--- src/rtl/multicycle_main_decoder_pkg.sv ---
// Shared types and encodings for the multicycle main decoder.
// The POST_INDEX_EN macro adds the WBBASE state (post-indexed base writeback).
package controller_pkg;

    // Controller states; WBBASE exists only when post-indexing is built in
    typedef enum logic [3:0] {
        FETCH,
        DECODE,
        MEMADR,
        MEMRD,
        MEMWR,
        MEMWB,
`ifdef POST_INDEX_EN
        WBBASE,
`endif
        EXECR,
        EXECI,
        ALUWB,
        BRANCH
    } state_t;

    // Instruction class, instr[27:26]
    localparam logic [1:0] OP_DP  = 2'b00;
    localparam logic [1:0] OP_MEM = 2'b01;
    localparam logic [1:0] OP_BR  = 2'b10;

    // ALU operand A select
    localparam logic [1:0] SRCA_REG = 2'b00;
    localparam logic [1:0] SRCA_PC  = 2'b01;

    // ALU operand B select
    localparam logic [1:0] SRCB_REG  = 2'b00;
    localparam logic [1:0] SRCB_IMM  = 2'b01;
    localparam logic [1:0] SRCB_FOUR = 2'b10;

    // Result bus select
    localparam logic [1:0] RES_ALUOUT = 2'b00;
    localparam logic [1:0] RES_RDATA  = 2'b01;
    localparam logic [1:0] RES_ALU    = 2'b10;

    // Immediate extender format
    localparam logic [1:0] IMM_DP  = 2'b00;
    localparam logic [1:0] IMM_MEM = 2'b01;
    localparam logic [1:0] IMM_BR  = 2'b10;

    // One cycle's worth of datapath controls
    typedef struct packed {
        logic       mem_req;
        logic       mem_w;
        logic       ir_w;
        logic       pc_w;
        logic       branch;
        logic       reg_w;
        logic       base_w;
        logic       adr_src;
        logic [1:0] alu_src_a;
        logic [1:0] alu_src_b;
        logic [1:0] result_src;
        logic [1:0] imm_src;
        logic       alu_op;
        logic       post_idx;
        logic       bus_err;
        logic       illegal;
    } ctrl_t;

    // States that hold a memory request open and may stall on mem_ready
    function automatic logic waits_on_bus(state_t s);
        return (s == FETCH) || (s == MEMRD) || (s == MEMWR);
    endfunction

    // Memory offset operand: funct[5] is I-bar, so 1 selects a register offset
    function automatic logic [1:0] offset_src_b(logic not_imm);
        return not_imm ? SRCB_REG : SRCB_IMM;
    endfunction

endpackage

--- src/rtl/multicycle_main_decoder_if.sv ---
// Memory request/ready handshake between the main decoder and the memory.
interface multicycle_main_decoder_if;
    logic mem_req;
    logic mem_w;
    logic mem_ready;

    // Decoder side: issues requests, sees completion
    modport master (output mem_req, output mem_w, input mem_ready);
    // Memory side: sees requests, signals completion
    modport slave  (input mem_req, input mem_w, output mem_ready);
endinterface

--- src/rtl/multicycle_main_decoder_wait_timer.sv ---
// Memory wait-state counter with timeout detection.
// expired is high in the wait cycle where the count reaches MEM_TIMEOUT-1;
// MEM_TIMEOUT = 0 disables it.
module wait_timer #(
    parameter int MEM_TIMEOUT = 16,
    parameter int CNT_W       = $clog2(MEM_TIMEOUT + 1)
) (
    input  logic clk,
    input  logic reset,
    input  logic clr,
    input  logic en,
    output logic expired
);
    // A zero-width counter is illegal, so keep at least one bit
    localparam int CW = (CNT_W > 0) ? CNT_W : 1;
    localparam logic [CW-1:0] LAST = (MEM_TIMEOUT > 0) ? CW'(MEM_TIMEOUT - 1) : '0;

    logic [CW-1:0] cnt;

    assign expired = (MEM_TIMEOUT != 0) && en && (cnt == LAST);

    // Count consecutive wait cycles; restart on completion, state change or abort
    always_ff @(posedge clk or negedge reset) begin
        if (!reset) begin
            cnt <= '0;
        end else if (clr || !en || expired) begin
            cnt <= '0;
        end else begin
            cnt <= cnt + CW'(1);
        end
    end

endmodule

--- src/rtl/multicycle_main_decoder.sv ---
// Main control FSM of the multicycle ARM core: sequences fetch, decode,
// execute, memory and writeback, with a memory wait/timeout handshake.
// Define POST_INDEX_EN to decode post-indexed accesses and add WBBASE.
module multicycle_main_decoder
    import controller_pkg::*;
#(
    parameter int MEM_TIMEOUT = 16,
    parameter int CNT_W       = $clog2(MEM_TIMEOUT + 1)
) (
    input  logic                             clk,
    input  logic                             reset,
    input  logic [1:0]                       op,
    input  logic [5:0]                       funct,
    multicycle_main_decoder_if.master        bus,
    output logic                             ir_w,
    output logic                             pc_w,
    output logic                             branch,
    output logic                             reg_w,
    output logic                             base_w,
    output logic                             adr_src,
    output logic [1:0]                       alu_src_a,
    output logic [1:0]                       alu_src_b,
    output logic [1:0]                       result_src,
    output logic [1:0]                       imm_src,
    output logic                             alu_op,
    output logic                             post_idx,
    output logic                             bus_err,
    output logic                             illegal
);

    state_t state;
    state_t state_next;
    ctrl_t  ctrl;
    ctrl_t  ctrl_o;
    logic   expired;
    logic   timer_en;
    logic   timer_clr;

`ifdef POST_INDEX_EN
    // Post-index flag captured in MEMADR, held through memory and writeback
    logic   post_idx_q;
`endif

    // funct[3:1] (and funct[4] without post-indexing) carry no control meaning here
    logic unused_funct;
    assign unused_funct = ^funct[4:1];

    assign timer_en  = waits_on_bus(state) && !bus.mem_ready;
    assign timer_clr = (state_next != state);

    wait_timer #(
        .MEM_TIMEOUT (MEM_TIMEOUT),
        .CNT_W       (CNT_W)
    ) u_wait_timer (
        .clk     (clk),
        .reset   (reset),
        .clr     (timer_clr),
        .en      (timer_en),
        .expired (expired)
    );

    // State register and post-index capture
    always_ff @(posedge clk or negedge reset) begin
        // NOTE: non-blocking (<=) for every flop so all of them sample pre-edge values.
        if (!reset) begin
            state      <= FETCH;
`ifdef POST_INDEX_EN
            post_idx_q <= 1'b0;
`endif
        end else begin
            state <= state_next;
`ifdef POST_INDEX_EN
            if (state == MEMADR) begin
                post_idx_q <= ~funct[4];
            end
`endif
        end
    end

    // Next state and per-state controls; only ir_w/pc_w, mem_w and bus_err see mem_ready
    always_comb begin
        // NOTE: defaults first so every path assigns every signal; otherwise latches appear.
        ctrl       = '0;
        state_next = state;
        case (state)
            FETCH: begin
                ctrl.mem_req    = 1'b1;
                ctrl.alu_src_a  = SRCA_PC;
                ctrl.alu_src_b  = SRCB_FOUR;
                ctrl.result_src = RES_ALU;
                if (bus.mem_ready) begin
                    ctrl.ir_w  = 1'b1;
                    ctrl.pc_w  = 1'b1;
                    state_next = DECODE;
                end else if (expired) begin
                    ctrl.bus_err = 1'b1;
                end
            end
            DECODE: begin
                ctrl.alu_src_a  = SRCA_PC;
                ctrl.alu_src_b  = SRCB_FOUR;
                ctrl.result_src = RES_ALU;
                case (op)
                    OP_DP:   state_next = funct[5] ? EXECI : EXECR;
                    OP_MEM:  state_next = MEMADR;
                    OP_BR:   state_next = BRANCH;
                    default: begin
                        ctrl.illegal = 1'b1;
                        state_next   = FETCH;
                    end
                endcase
            end
            MEMADR: begin
                ctrl.alu_src_a = SRCA_REG;
                ctrl.alu_src_b = offset_src_b(funct[5]);
                ctrl.imm_src   = IMM_MEM;
`ifdef POST_INDEX_EN
                ctrl.post_idx  = ~funct[4];
`endif
                state_next     = funct[0] ? MEMRD : MEMWR;
            end
            MEMRD: begin
                ctrl.mem_req = 1'b1;
                ctrl.adr_src = 1'b1;
`ifdef POST_INDEX_EN
                ctrl.post_idx = post_idx_q;
`endif
                if (bus.mem_ready) begin
                    state_next = MEMWB;
                end else if (expired) begin
                    ctrl.bus_err = 1'b1;
                    state_next   = FETCH;
                end
            end
            MEMWR: begin
                ctrl.mem_req = 1'b1;
                ctrl.adr_src = 1'b1;
                ctrl.mem_w   = 1'b1;
`ifdef POST_INDEX_EN
                ctrl.post_idx = post_idx_q;
`endif
                if (bus.mem_ready) begin
`ifdef POST_INDEX_EN
                    state_next = post_idx_q ? WBBASE : FETCH;
`else
                    state_next = FETCH;
`endif
                end else if (expired) begin
                    ctrl.mem_w   = 1'b0;
                    ctrl.bus_err = 1'b1;
                    state_next   = FETCH;
                end
            end
            MEMWB: begin
                ctrl.reg_w      = 1'b1;
                ctrl.result_src = RES_RDATA;
`ifdef POST_INDEX_EN
                ctrl.post_idx   = post_idx_q;
                state_next      = post_idx_q ? WBBASE : FETCH;
`else
                state_next      = FETCH;
`endif
            end
`ifdef POST_INDEX_EN
            WBBASE: begin
                ctrl.reg_w      = 1'b1;
                ctrl.base_w     = 1'b1;
                ctrl.alu_src_a  = SRCA_REG;
                ctrl.alu_src_b  = offset_src_b(funct[5]);
                ctrl.result_src = RES_ALU;
                ctrl.post_idx   = post_idx_q;
                state_next      = FETCH;
            end
`endif
            EXECR: begin
                ctrl.alu_op    = 1'b1;
                ctrl.alu_src_b = SRCB_REG;
                ctrl.imm_src   = IMM_DP;
                state_next     = ALUWB;
            end
            EXECI: begin
                ctrl.alu_op    = 1'b1;
                ctrl.alu_src_b = SRCB_IMM;
                ctrl.imm_src   = IMM_DP;
                state_next     = ALUWB;
            end
            ALUWB: begin
                ctrl.reg_w      = 1'b1;
                ctrl.result_src = RES_ALUOUT;
                state_next      = FETCH;
            end
            BRANCH: begin
                ctrl.branch     = 1'b1;
                ctrl.alu_src_a  = SRCA_PC;
                ctrl.alu_src_b  = SRCB_IMM;
                ctrl.imm_src    = IMM_BR;
                ctrl.result_src = RES_ALU;
                state_next      = FETCH;
            end
            default: begin
                state_next = FETCH;
            end
        endcase
    end

    // Every output is held low while reset is asserted
    assign ctrl_o = reset ? ctrl : '0;

    assign bus.mem_req = ctrl_o.mem_req;
    assign bus.mem_w   = ctrl_o.mem_w;
    assign ir_w        = ctrl_o.ir_w;
    assign pc_w        = ctrl_o.pc_w;
    assign branch      = ctrl_o.branch;
    assign reg_w       = ctrl_o.reg_w;
    assign base_w      = ctrl_o.base_w;
    assign adr_src     = ctrl_o.adr_src;
    assign alu_src_a   = ctrl_o.alu_src_a;
    assign alu_src_b   = ctrl_o.alu_src_b;
    assign result_src  = ctrl_o.result_src;
    assign imm_src     = ctrl_o.imm_src;
    assign alu_op      = ctrl_o.alu_op;
    assign post_idx    = ctrl_o.post_idx;
    assign bus_err     = ctrl_o.bus_err;
    assign illegal     = ctrl_o.illegal;

endmodule

--- src/flat_wrapper.sv ---
// flat-port wrapper written by rule: the top's interface ports become plain ports
module multicycle_main_decoder_flat import controller_pkg::*;
#(
    parameter int MEM_TIMEOUT = 16,
    parameter int CNT_W       = $clog2(MEM_TIMEOUT + 1)
)
  (clk, reset, op, funct, ir_w, pc_w, branch, reg_w, base_w, adr_src, alu_src_a, alu_src_b, result_src, imm_src, alu_op, post_idx, bus_err, illegal, bus_mem_req, bus_mem_w, bus_mem_ready);
  multicycle_main_decoder_if bus_i ();
  input  logic clk;
  input  logic reset;
  input  logic [1:0] op;
  input  logic [5:0] funct;
  output logic ir_w;
  output logic pc_w;
  output logic branch;
  output logic reg_w;
  output logic base_w;
  output logic adr_src;
  output logic [1:0] alu_src_a;
  output logic [1:0] alu_src_b;
  output logic [1:0] result_src;
  output logic [1:0] imm_src;
  output logic alu_op;
  output logic post_idx;
  output logic bus_err;
  output logic illegal;
  output wire logic [$bits(bus_i.mem_req)-1:0] bus_mem_req;
  output wire logic [$bits(bus_i.mem_w)-1:0] bus_mem_w;
  input wire logic [$bits(bus_i.mem_ready)-1:0] bus_mem_ready;
  assign bus_mem_req = bus_i.mem_req;
  assign bus_mem_w = bus_i.mem_w;
  assign bus_i.mem_ready = bus_mem_ready;
  multicycle_main_decoder #(.MEM_TIMEOUT(MEM_TIMEOUT), .CNT_W(CNT_W)) u_core (.clk(clk), .reset(reset), .op(op), .funct(funct), .bus(bus_i), .ir_w(ir_w), .pc_w(pc_w), .branch(branch), .reg_w(reg_w), .base_w(base_w), .adr_src(adr_src), .alu_src_a(alu_src_a), .alu_src_b(alu_src_b), .result_src(result_src), .imm_src(imm_src), .alu_op(alu_op), .post_idx(post_idx), .bus_err(bus_err), .illegal(illegal));
endmodule
--- config.mk ---
export PLATFORM = asap7
export DESIGN_NAME = multicycle_main_decoder_flat
export DESIGN_NICKNAME = d
export VERILOG_FILES = /design/src/rtl/multicycle_main_decoder_pkg.sv /design/src/rtl/multicycle_main_decoder_if.sv /design/src/rtl/multicycle_main_decoder_wait_timer.sv /design/src/rtl/multicycle_main_decoder.sv /design/src/flat_wrapper.sv
export SDC_FILE = /design/constraint.sdc
export NUM_CORES = 1
export LEC_CHECK = 0
export ABC_AREA = 1
export ABC_CLOCK_PERIOD_IN_PS = 310
export CAP_MARGIN = 5
export CORE_MARGIN = 0.5
export CORE_UTILIZATION = 40
export CORNER = TC
export CTS_BUF_LIST = BUFx2_ASAP7_75t_R
export DETAILED_ROUTE_END_ITERATION = 8
export DONT_BUFFER_PORTS = 1
export PLACE_DENSITY = 0.63
export SYNTH_ARGS = -nofsm -noshare
export SYNTH_HDL_FRONTEND = slang
export SYNTH_SLANG_ARGS = --single-unit
--- constraint.sdc ---
# times in ps, capacitances in fF
create_clock -name clk -period 310 [get_ports clk]
set_input_delay 31 -clock clk [delete_from_list [all_inputs] [get_ports clk]]
set_output_delay 31 -clock clk [all_outputs]
set_load 1 [all_outputs]
==> results of run 1 <==
final timing paths:
kind	from	end	slack, ps	depth (start not counted)
min in group asynchronous	reset	u_core.u_wait_timer.cnt[2]$_DFF_PN0_	15	3
hold / removal	op[1]	u_core.state[1]$_DFF_PN0_	2	2
max in group asynchronous	reset	u_core.state[3]$_DFF_PN0_	276	3
setup reg to reg	u_core.state[0]$_DFF_PN0_	u_core.u_wait_timer.cnt[4]$_DFF_PN0_	55	7
setup / recovery	u_core.state[3]$_DFF_PN0_	bus_err	19	7
hold reg to reg	u_core.u_wait_timer.cnt[4]$_DFF_PN0_	u_core.u_wait_timer.cnt[4]$_DFF_PN0_	59	1
report_power, final:
part,total [mW],internal [mW],switching [mW]
clock network,0.0246,0.0107,0.0139
registers,0.0472,0.0358,0.0114
logic,0.110,0.0481,0.0622
cells by family after synthesis:
group | Yosys count | synth area share (%)
simple gates | 47 | 40.0
compound gates | 16 | 16.6
xor+xnor | 3 | 4.15
buf+inv | 19 | 9.06
flops | 9 | 29.4
other cells | 2 | 0.755
cells in the mapped netlist, drive strengths merged, types with 2 or more instances:
cell	instances
OA21	3
XOR2	2
NAND2	11
AOI21	3
BUF	6
AOI211	2
AND3	6
OAI21	4
NAND3	2
AO21	2
AND2	12
INV	13
NOR2	14
DFFASRHQN	9
repair_timing:
item	4_1_cts	5_1_grt
endpoints found under the hold margin	11	4
hold buffers	4	2
setup endpoints to repair	2	0
setup buffers	4	0
per-layer routing:
layer	share of wire, %	vias to the layer above	GRT usage (%)
M1	-	323	-
M2	41	414	14.9
M3	44	39	11.4
M4	8.1	22	2.45
M5	5.6	0	3.36
M6	0	0	0
M7	0	-	0
worst max-delay path, stage by stage, from the launching register on:
cell and delay [ps]:
DFFASRHQNx1 80, INVx4 18, NOR2x2 21, NAND2x2 23
NAND2x2 14, OAI21x1 24, NOR2x1 15, AND2x2 24
flip-flops by register name, summed over array words and instances, names as in the netlist:
register,count
u_core.state,4
u_core.u_wait_timer.cnt,5
area by class of cell:
class                      count  area (µm²)  area share, %
timing repair buffer          11       0.875           6.32
tie                           12       0.525           3.79
clock buffer                   3       0.219           1.58
sequential                     9        3.41           24.6
tap                           38        1.11           8.00
inverter                      13       0.612           4.42
clock inverter                 1      0.0583          0.421
multi-input combinational     66        7.04           50.8
==> flow_summary.toml, run 1 <==
[route]
first_pass_iters = 2
post_drt_wl_per_cell_um = 1.29
num_vias = 798
drtAntennaViolNets = 0
wl_m3_um = 88
drc_errors = 0
drtIter0Drc = 4
wirelength_um = 198
route.m4.wl_um = 16
wl_m2_um = 82
avgViaCountPerCell = 5.22

[power_and_ir_drop]
total_power_mw = 0.182
peakVddDrop_mv = 5.11
cellLeakagePower_nw = 9.65
powerDensity_nw_per_um2 = 13100

[cts]
clk_pin_slew_worst_paths_ps = 19
cts_resized = 0
clock-sinks = 9
cts_made_buffers = 3
insertion_delay_ps = 41
clk_path_buf_depth = 2
tritoncts = "done"
root_buffer = "BUFx2"
htreeDepth = 1

[floorplan]
ios = 31
coreArea_um2 = 27.1
die_height_um = 6.38
num_rows = 19
die_area_um2 = 40.7
die_w_um = 6.38
start_util_pct = 42.7

[flow_run]
drv_cap = 0

[place]
dp_slack_ps = 35.4
dp_hpwl_um = 149
gp_congestion = 0.488
numPortBuffers = 0
place_area_um2 = 12.8
placed_cells = 139

[yosys]
synth_top_area_share_pct = 29.4
synth_area_um2 = 11.6
synthTopCellsByArea = "DFFASRHQNx1 29%, NOR2x1 9.8%, AND2x2 8.3%"
ys_seq_elements = 9
synthCells = 96
synth_top_area_cell = "DFFASRHQNx1"
ys.flop_type = "DFFASRHQNx1"
yosys_warnings = 1
avgSynthCellArea_um2 = 0.121
ys_seq_area_share_pct = 29.4
synthDistinctLibCells = 25
ys_async_sr_fraction_pct = 100

[timing]
hold_violations = 0
min_period_over_period_pct = 93.9
period_minus_slack_ps = 291
worst_slew_pin_slew_ps = 71.4
setup_viol = 0
rsz0062_at_grt = "no"
slew_violations = 0
max_freq_ghz = 3.43
fin_tns_setup_ps = 0
slew_headroom_pct = 77.7
skew_ps = 3.38
final.setup.worst_slack_ps = 18.8
whs_ps = 2.15

[worst_setup_path]
cp.arrival_ps = 260
endpoint_kind = "output pin"
crit_path_max_fanout = 6
crit_required_ps = 279
start_kind = "flip-flop"
worstSetupPathType = "reg2out"

[outcome]
outcome = "finished, final reports clean"

[grt]
grt_max_degree = 11
grt_overflow = 0
grt_pass1_wl_um = 332
grt.total_usage_pct = 6.44
grt_pass1_vias = 782

[layout]
finalNetCount = 127
layout_commonest_cell = "NOR2x1"
final_area_um2 = 13.9
layout_common_cells = "13 x NOR2x1, 12 x INVx1, 11 x AND2x2"
post-route-util_pct = 51.0
synthToLayoutAreaGrowth_pct = 19.5
layout.cells.non_filler = 153
diodes = 0
drive_gt1_share_pct = 33.0
fillerInstances = 174

[min_path]
min_path_type = "in2reg"
Note: power is estimated with default switching activity, not from simulation.
==> run 2, diff against run 1 <==
--- a/config.mk
+++ b/config.mk
@@ -14,6 +14,7 @@
 export CTS_BUF_LIST = BUFx2_ASAP7_75t_R
 export DETAILED_ROUTE_END_ITERATION = 8
 export DONT_BUFFER_PORTS = 1
+export GPL_TIMING_DRIVEN = 0
 export PLACE_DENSITY = 0.63
 export SYNTH_ARGS = -nofsm -noshare
 export SYNTH_HDL_FRONTEND = slang
==> flow_summary.toml, run 2 (synthesis results as in run 1) <==
[power_and_ir_drop]
peakVddDrop_mv = 5.50
p_int_mw = 0.0932
powerDensity_nw_per_um2 = 13000
cellLeakagePower_nw = 9.89
switchingPower_mw = 0.0879
sequentialPowerShare_pct = 26.5
total_power_mw = 0.181
p_comb_share_pct = 60.1
clock_power_share_pct = 13.4
swShare_pct = 48.5

[cts]
cts_made_buffers = 3
clk_path_buf_depth = 2
clk_pin_slew_worst_paths_ps = 22
insertion_delay_ps = 40
clock-sinks = 9
tritoncts = "done"
root_buffer = "BUFx2"
htreeDepth = 1

[layout]
final_area_um2 = 14.0
drive_gt1_share_pct = 34.2
regMostFlops = "u_core.u_wait_timer.cnt"
synthToLayoutAreaGrowth_pct = 20.4
top_regs = "u_core.u_wait_timer.cnt x5, u_core.state x4"
diodes = 0
finalNetCount = 129
largest_reg_flops = 5
post-route-util_pct = 51.4
layout_common_cells = "14 x BUFx2, 13 x NOR2x1, 12 x INVx1"
layout_commonest_cell = "BUFx2"
layout.cells.non_filler = 155

[timing]
whs_ps = 0.503
setup_viol = 0
min_period_over_period_pct = 96.4
skew_ps = 3.48
period_minus_slack_ps = 299
worst_slew_pin_slew_ps = 74.4
rsz0062_at_grt = "no"
fin_tns_setup_ps = 0
slew_violations = 0
slew_headroom_pct = 76.7
final.setup.worst_slack_ps = 11.2
hold_violations = 0
max_freq_ghz = 3.35

[flow_run]
drv_cap = 0

[worst_setup_path]
cp.arrival_ps = 268
crit_chain = "AND2x4, NAND2x2, NAND2x2, OAI21x1, NOR2x1, AND2x2"
start_kind = "flip-flop"
endpoint_kind = "output pin"
cpPeakStageDelay_ps = 87
crit_path_max_fanout = 6
crit_required_ps = 279
slowest_stage = "DFFASRHQNx1"
worstSetupPathType = "reg2out"
worst-path-buf-inv = 0
crit_top_cell = "NAND2x2"
crit_family = "simple AND/OR/NAND/NOR gates"

[route]
num_vias = 828
drtIter0Drc = 9
post_drt_wl_per_cell_um = 1.34
first_pass_iters = 2
wirelength_um = 207
drc_errors = 0
drtAntennaViolNets = 0
avgViaCountPerCell = 5.34

[min_path]
min_path_type = "in2async"

[floorplan]
die_w_um = 6.38
num_rows = 19
die_area_um2 = 40.7
start_util_pct = 42.7
die_height_um = 6.38
coreArea_um2 = 27.1
ios = 31

[place]
place_area_um2 = 13.1
gp_congestion = 0.482
numPortBuffers = 0
placed_cells = 144
dp_hpwl_um = 155
dp_slack_ps = 24.3

[grt]
grt_overflow = 0
grt.total_usage_pct = 6.77
grt_pass1_vias = 792
grt_pass1_wl_um = 345
grt_max_degree = 11

[outcome]
outcome = "finished, final reports clean"
## run 2: cell types whose count changed in the layout (fill, tap and decap cells not counted), sizes merged
cell	previous run	this run
BUF	14	16
## run 2: final cells by class
cell class,count,area [µm²]
inverters,13,0.612
repair buffers,7,0.539
clock inverters,1,0.0583
well taps,38,1.11
plain buffers,6,0.437
multi-input cells,66,7.04
clock buffers,3,0.219
flip-flops and latches,9,3.41
tie cells,12,0.525
fillers,168,13.2
## run 2: power by group through the flow
stage,sequential (mW),combinational (mW),clock (mW)
floorplan,0.0472,0.0936,0
global placement,0.0486,0.101,0
detailed placement,0.0488,0.101,0
CTS,0.0480,0.108,0.0243
global route,0.0487,0.114,0.0258
finish,0.0479,0.109,0.0242
## run 2: final timing paths
| path | from | endpoint | slack [ps] | cells past startpoint |
|---|---|---|---|---|
| worst max-delay path | u_core.state[2]$_DFF_PN0_ | bus_err | 11 | 6 |
| max in group asynchronous | reset | u_core.state[3]$_DFF_PN0_ | 291 | 2 |
| worst max register to register | u_core.state[2]$_DFF_PN0_ | u_core.state[0]$_DFF_PN0_ | 43 | 7 |
| worst min-delay path | reset | u_core.u_wait_timer.cnt[2]$_DFF_PN0_ | 0.5 | 2 |
| min in group clk | op[0] | u_core.state[3]$_DFF_PN0_ | 3 | 2 |
| worst min register to register | u_core.u_wait_timer.cnt[4]$_DFF_PN0_ | u_core.u_wait_timer.cnt[4]$_DFF_PN0_ | 60 | 1 |
## run 2: per-layer routing
| metal | vias to the layer above | wire, µm | track usage, % | part of all wire (%) |
|---|---|---|---|---|
| M1 | 327 | - | - | - |
| M2 | 431 | 79 | 15.4 | 38 |
| M3 | 52 | 96 | 12.1 | 46 |
| M4 | 18 | 20 | 2.45 | 9.7 |
| M5 | 0 | 11 | 3.68 | 5.3 |
| M6 | 0 | 0 | 0 | 0 |
| M7 | - | 0 | 0 | 0 |
## run 2: what timing repair did
item,CTS,global route
setup endpoints to repair,2,0
resized for setup,0,0
setup buffers,2,0
endpoints found under the hold margin,10,1
hold buffers,3,2
## run 2: worst reg2reg max path, delay by kind of cell (launching register included)
kind / cells / stage delay [ps]
compound gates: 2 / 39
buf+inv: 1 / 33
simple gates: 4 / 89
flops: 1 / 87
==> run 3, diff against run 2 <==
--- a/config.mk
+++ b/config.mk
@@ -6,7 +6,7 @@
 export NUM_CORES = 1
 export LEC_CHECK = 0
 export ABC_AREA = 1
-export ABC_CLOCK_PERIOD_IN_PS = 310
+export ABC_CLOCK_PERIOD_IN_PS = 380
 export CAP_MARGIN = 5
 export CORE_MARGIN = 0.5
 export CORE_UTILIZATION = 40
==> constraint.sdc (replaced) <==
# times in ps, capacitances in fF
create_clock -name clk -period 380 [get_ports clk]
set_input_delay 38 -clock clk [delete_from_list [all_inputs] [get_ports clk]]
set_output_delay 38 -clock clk [all_outputs]
set_load 1 [all_outputs]
==> flow_summary.toml, run 3 (synthesis results as in run 1) <==
[cts]
clk_path_buf_depth = 2
root_buffer = "BUFx2"
cts_resized = 0
htreeDepth = 1
insertion_delay_ps = 40
clock-sinks = 9
cts_setup_buffers = 0
cts_made_buffers = 3
tritoncts = "done"
postCtsHoldBufs = 2
clk_pin_slew_worst_paths_ps = 21

[timing]
max_freq_ghz = 2.94
fin_tns_setup_ps = 0
min_period_over_period_pct = 89.7
slew_headroom_pct = 66.6
hold_violations = 0
slew_violations = 0
period_minus_slack_ps = 341
skew_ps = 3.31
setup_viol = 0
rsz0062_at_grt = "no"
worst_slew_pin_slew_ps = 107

[worst_setup_path]
endpoint_kind = "output pin"
worstReg2RegEnd = "u_core.state[0]$_DFF_PN0_"
crit_chain = "AND2x4, NAND2x2, NAND2x2, OAI21x1, NOR2x1, AND2x2"
crit_end = "bus_err"
worst-path-buf-inv = 0
cp.depth = 6
worstReg2RegStart = "u_core.state[2]$_DFF_PN0_"
crit_family = "simple AND/OR/NAND/NOR gates"
crit_top_cell = "NAND2x2"
worstSetupPathType = "reg2out"
crit_required_ps = 342
worst_r2r_path_depth = 6
crit_start = "u_core.state[2]$_DFF_PN0_"
cpPeakStageDelay_ps = 87
crit_path_max_fanout = 10
start_kind = "flip-flop"
cp.arrival_ps = 303
slowest_stage = "DFFASRHQNx1"
rrSetupSlack_ps = 108

[layout]
diodes = 0
finalNetCount = 124
multi_input_area_um2 = 7.04
synthToLayoutAreaGrowth_pct = 17.0
layout_commonest_cell = "NOR2x1"
largest_reg_flops = 5
seqCellArea_um2 = 3.41
fillerInstances = 162
top_regs = "u_core.u_wait_timer.cnt x5, u_core.state x4"
layout_common_cells = "13 x NOR2x1, 12 x INVx1, 11 x AND2x2, 11 x BUFx2"
regMostFlops = "u_core.u_wait_timer.cnt"
drive_gt1_share_pct = 31.3

[outcome]
outcome = "finished, final reports clean"

[route]
avgViaCountPerCell = 5.40
route.m4.wl_um = 19
drc_errors = 0
wl_m3_um = 96
num_vias = 810
wirelength_um = 205
drtIter0Drc = 8
post_drt_wl_per_cell_um = 1.37
wl_m2_um = 76
drtAntennaViolNets = 0
first_pass_iters = 2

[floorplan]
start_util_pct = 42.7
die_height_um = 6.38
num_rows = 19
coreArea_um2 = 27.1
die_area_um2 = 40.7
die_w_um = 6.38
ios = 31

[power_and_ir_drop]
sequentialPowerShare_pct = 27.5
cellLeakagePower_nw = 9.38
peakVddDrop_mv = 4.44
total_power_mw = 0.142
p_comb_share_pct = 58.7
switchingPower_mw = 0.0700
p_int_mw = 0.0718
swShare_pct = 49.4
clock_power_share_pct = 13.8
powerDensity_nw_per_um2 = 10500

[grt]
grt_max_degree = 11
grt_pass1_wl_um = 343
grt_overflow = 0
grt.total_usage_pct = 6.71
grt_pass1_vias = 780

[flow_run]
drv_cap = 0

[place]
gp_congestion = 0.482
numPortBuffers = 0
dp_hpwl_um = 155

[min_path]
min_path_type = "in2reg"
-- run 3: changes by cell type in the layout (fill, tap and decap cells not counted), sizes merged --
cell / before / now
BUF: 16 / 11
-- run 3: cell type report --
class,instances,area share (%)
Buffer,6,3.23
Multi-Input combinational cell,66,51.9
Tie cell,12,3.87
Clock buffer,3,1.61
Inverter,13,4.52
Timing Repair Buffer,2,1.08
Sequential cell,9,25.2
Clock inverter,1,0.430
Tap cell,38,8.17
-- run 3: worst min-delay path by stage --
| stage | from | endpoint | depth (start not counted) |
|---|---|---|---|
| 6_report | bus_mem_ready | u_core.state[1]$_DFF_PN0_ | 3 |
| 4_1_cts | bus_mem_ready | u_core.state[1]$_DFF_PN0_ | 3 |
| 3_3_place_gp | reset | u_core.u_wait_timer.cnt[2]$_DFF_PN0_ | 0 |
| 5_1_grt | bus_mem_ready | u_core.state[1]$_DFF_PN0_ | 3 |
| 2_1_floorplan | reset | u_core.state[0]$_DFF_PN0_ | 0 |
| 3_5_place_dp | reset | u_core.u_wait_timer.cnt[2]$_DFF_PN0_ | 0 |
-- run 3: stage by stage --
| stage | utilization [%] | cells | instance area (µm²) | worst slack, ps | hold WS [ps] |
|---|---|---|---|---|---|
| floorplan | - | 106 | 12.0 | 106 | 16.8 |
| global placement | 48.4 | 144 | 13.1 | 87.7 | 17.1 |
| detailed placement | 48.4 | 144 | 13.1 | 87.3 | 17.1 |
| CTS | 49.9 | 150 | 13.6 | 39.8 | 4.96 |
| global route | 49.9 | 150 | 13.6 | 26.1 | 4.82 |
| finish | 49.9 | 150 | 13.6 | 39.3 | 5.98 |
-- run 3: power by group through the flow --
stage	logic, mW	registers [mW]	clock network, mW
final	0.0833	0.0390	0.0196
after global routing	0.0875	0.0397	0.0210
after CTS	0.0839	0.0392	0.0199
after detailed placement	0.0826	0.0398	0
after global placement	0.0823	0.0397	0
after floorplan	0.0764	0.0385	0
-- run 3: metal layers --
layer | share of wire [%] | GRT usage (%) | up-vias
M3 | 47 | 12.0 | 51
M7 | 0 | 0 | -
M5 | 5.9 | 3.68 | 0
M4 | 9.3 | 2.66 | 20
M6 | 0 | 0 | 0
M2 | 37 | 15.1 | 422
M1 | - | - | 317
-- run 3: tightest hold or removal path: stages --
cell and delay, ps:
NOR2x1 8, OAI21x1 7, NAND2x1 7
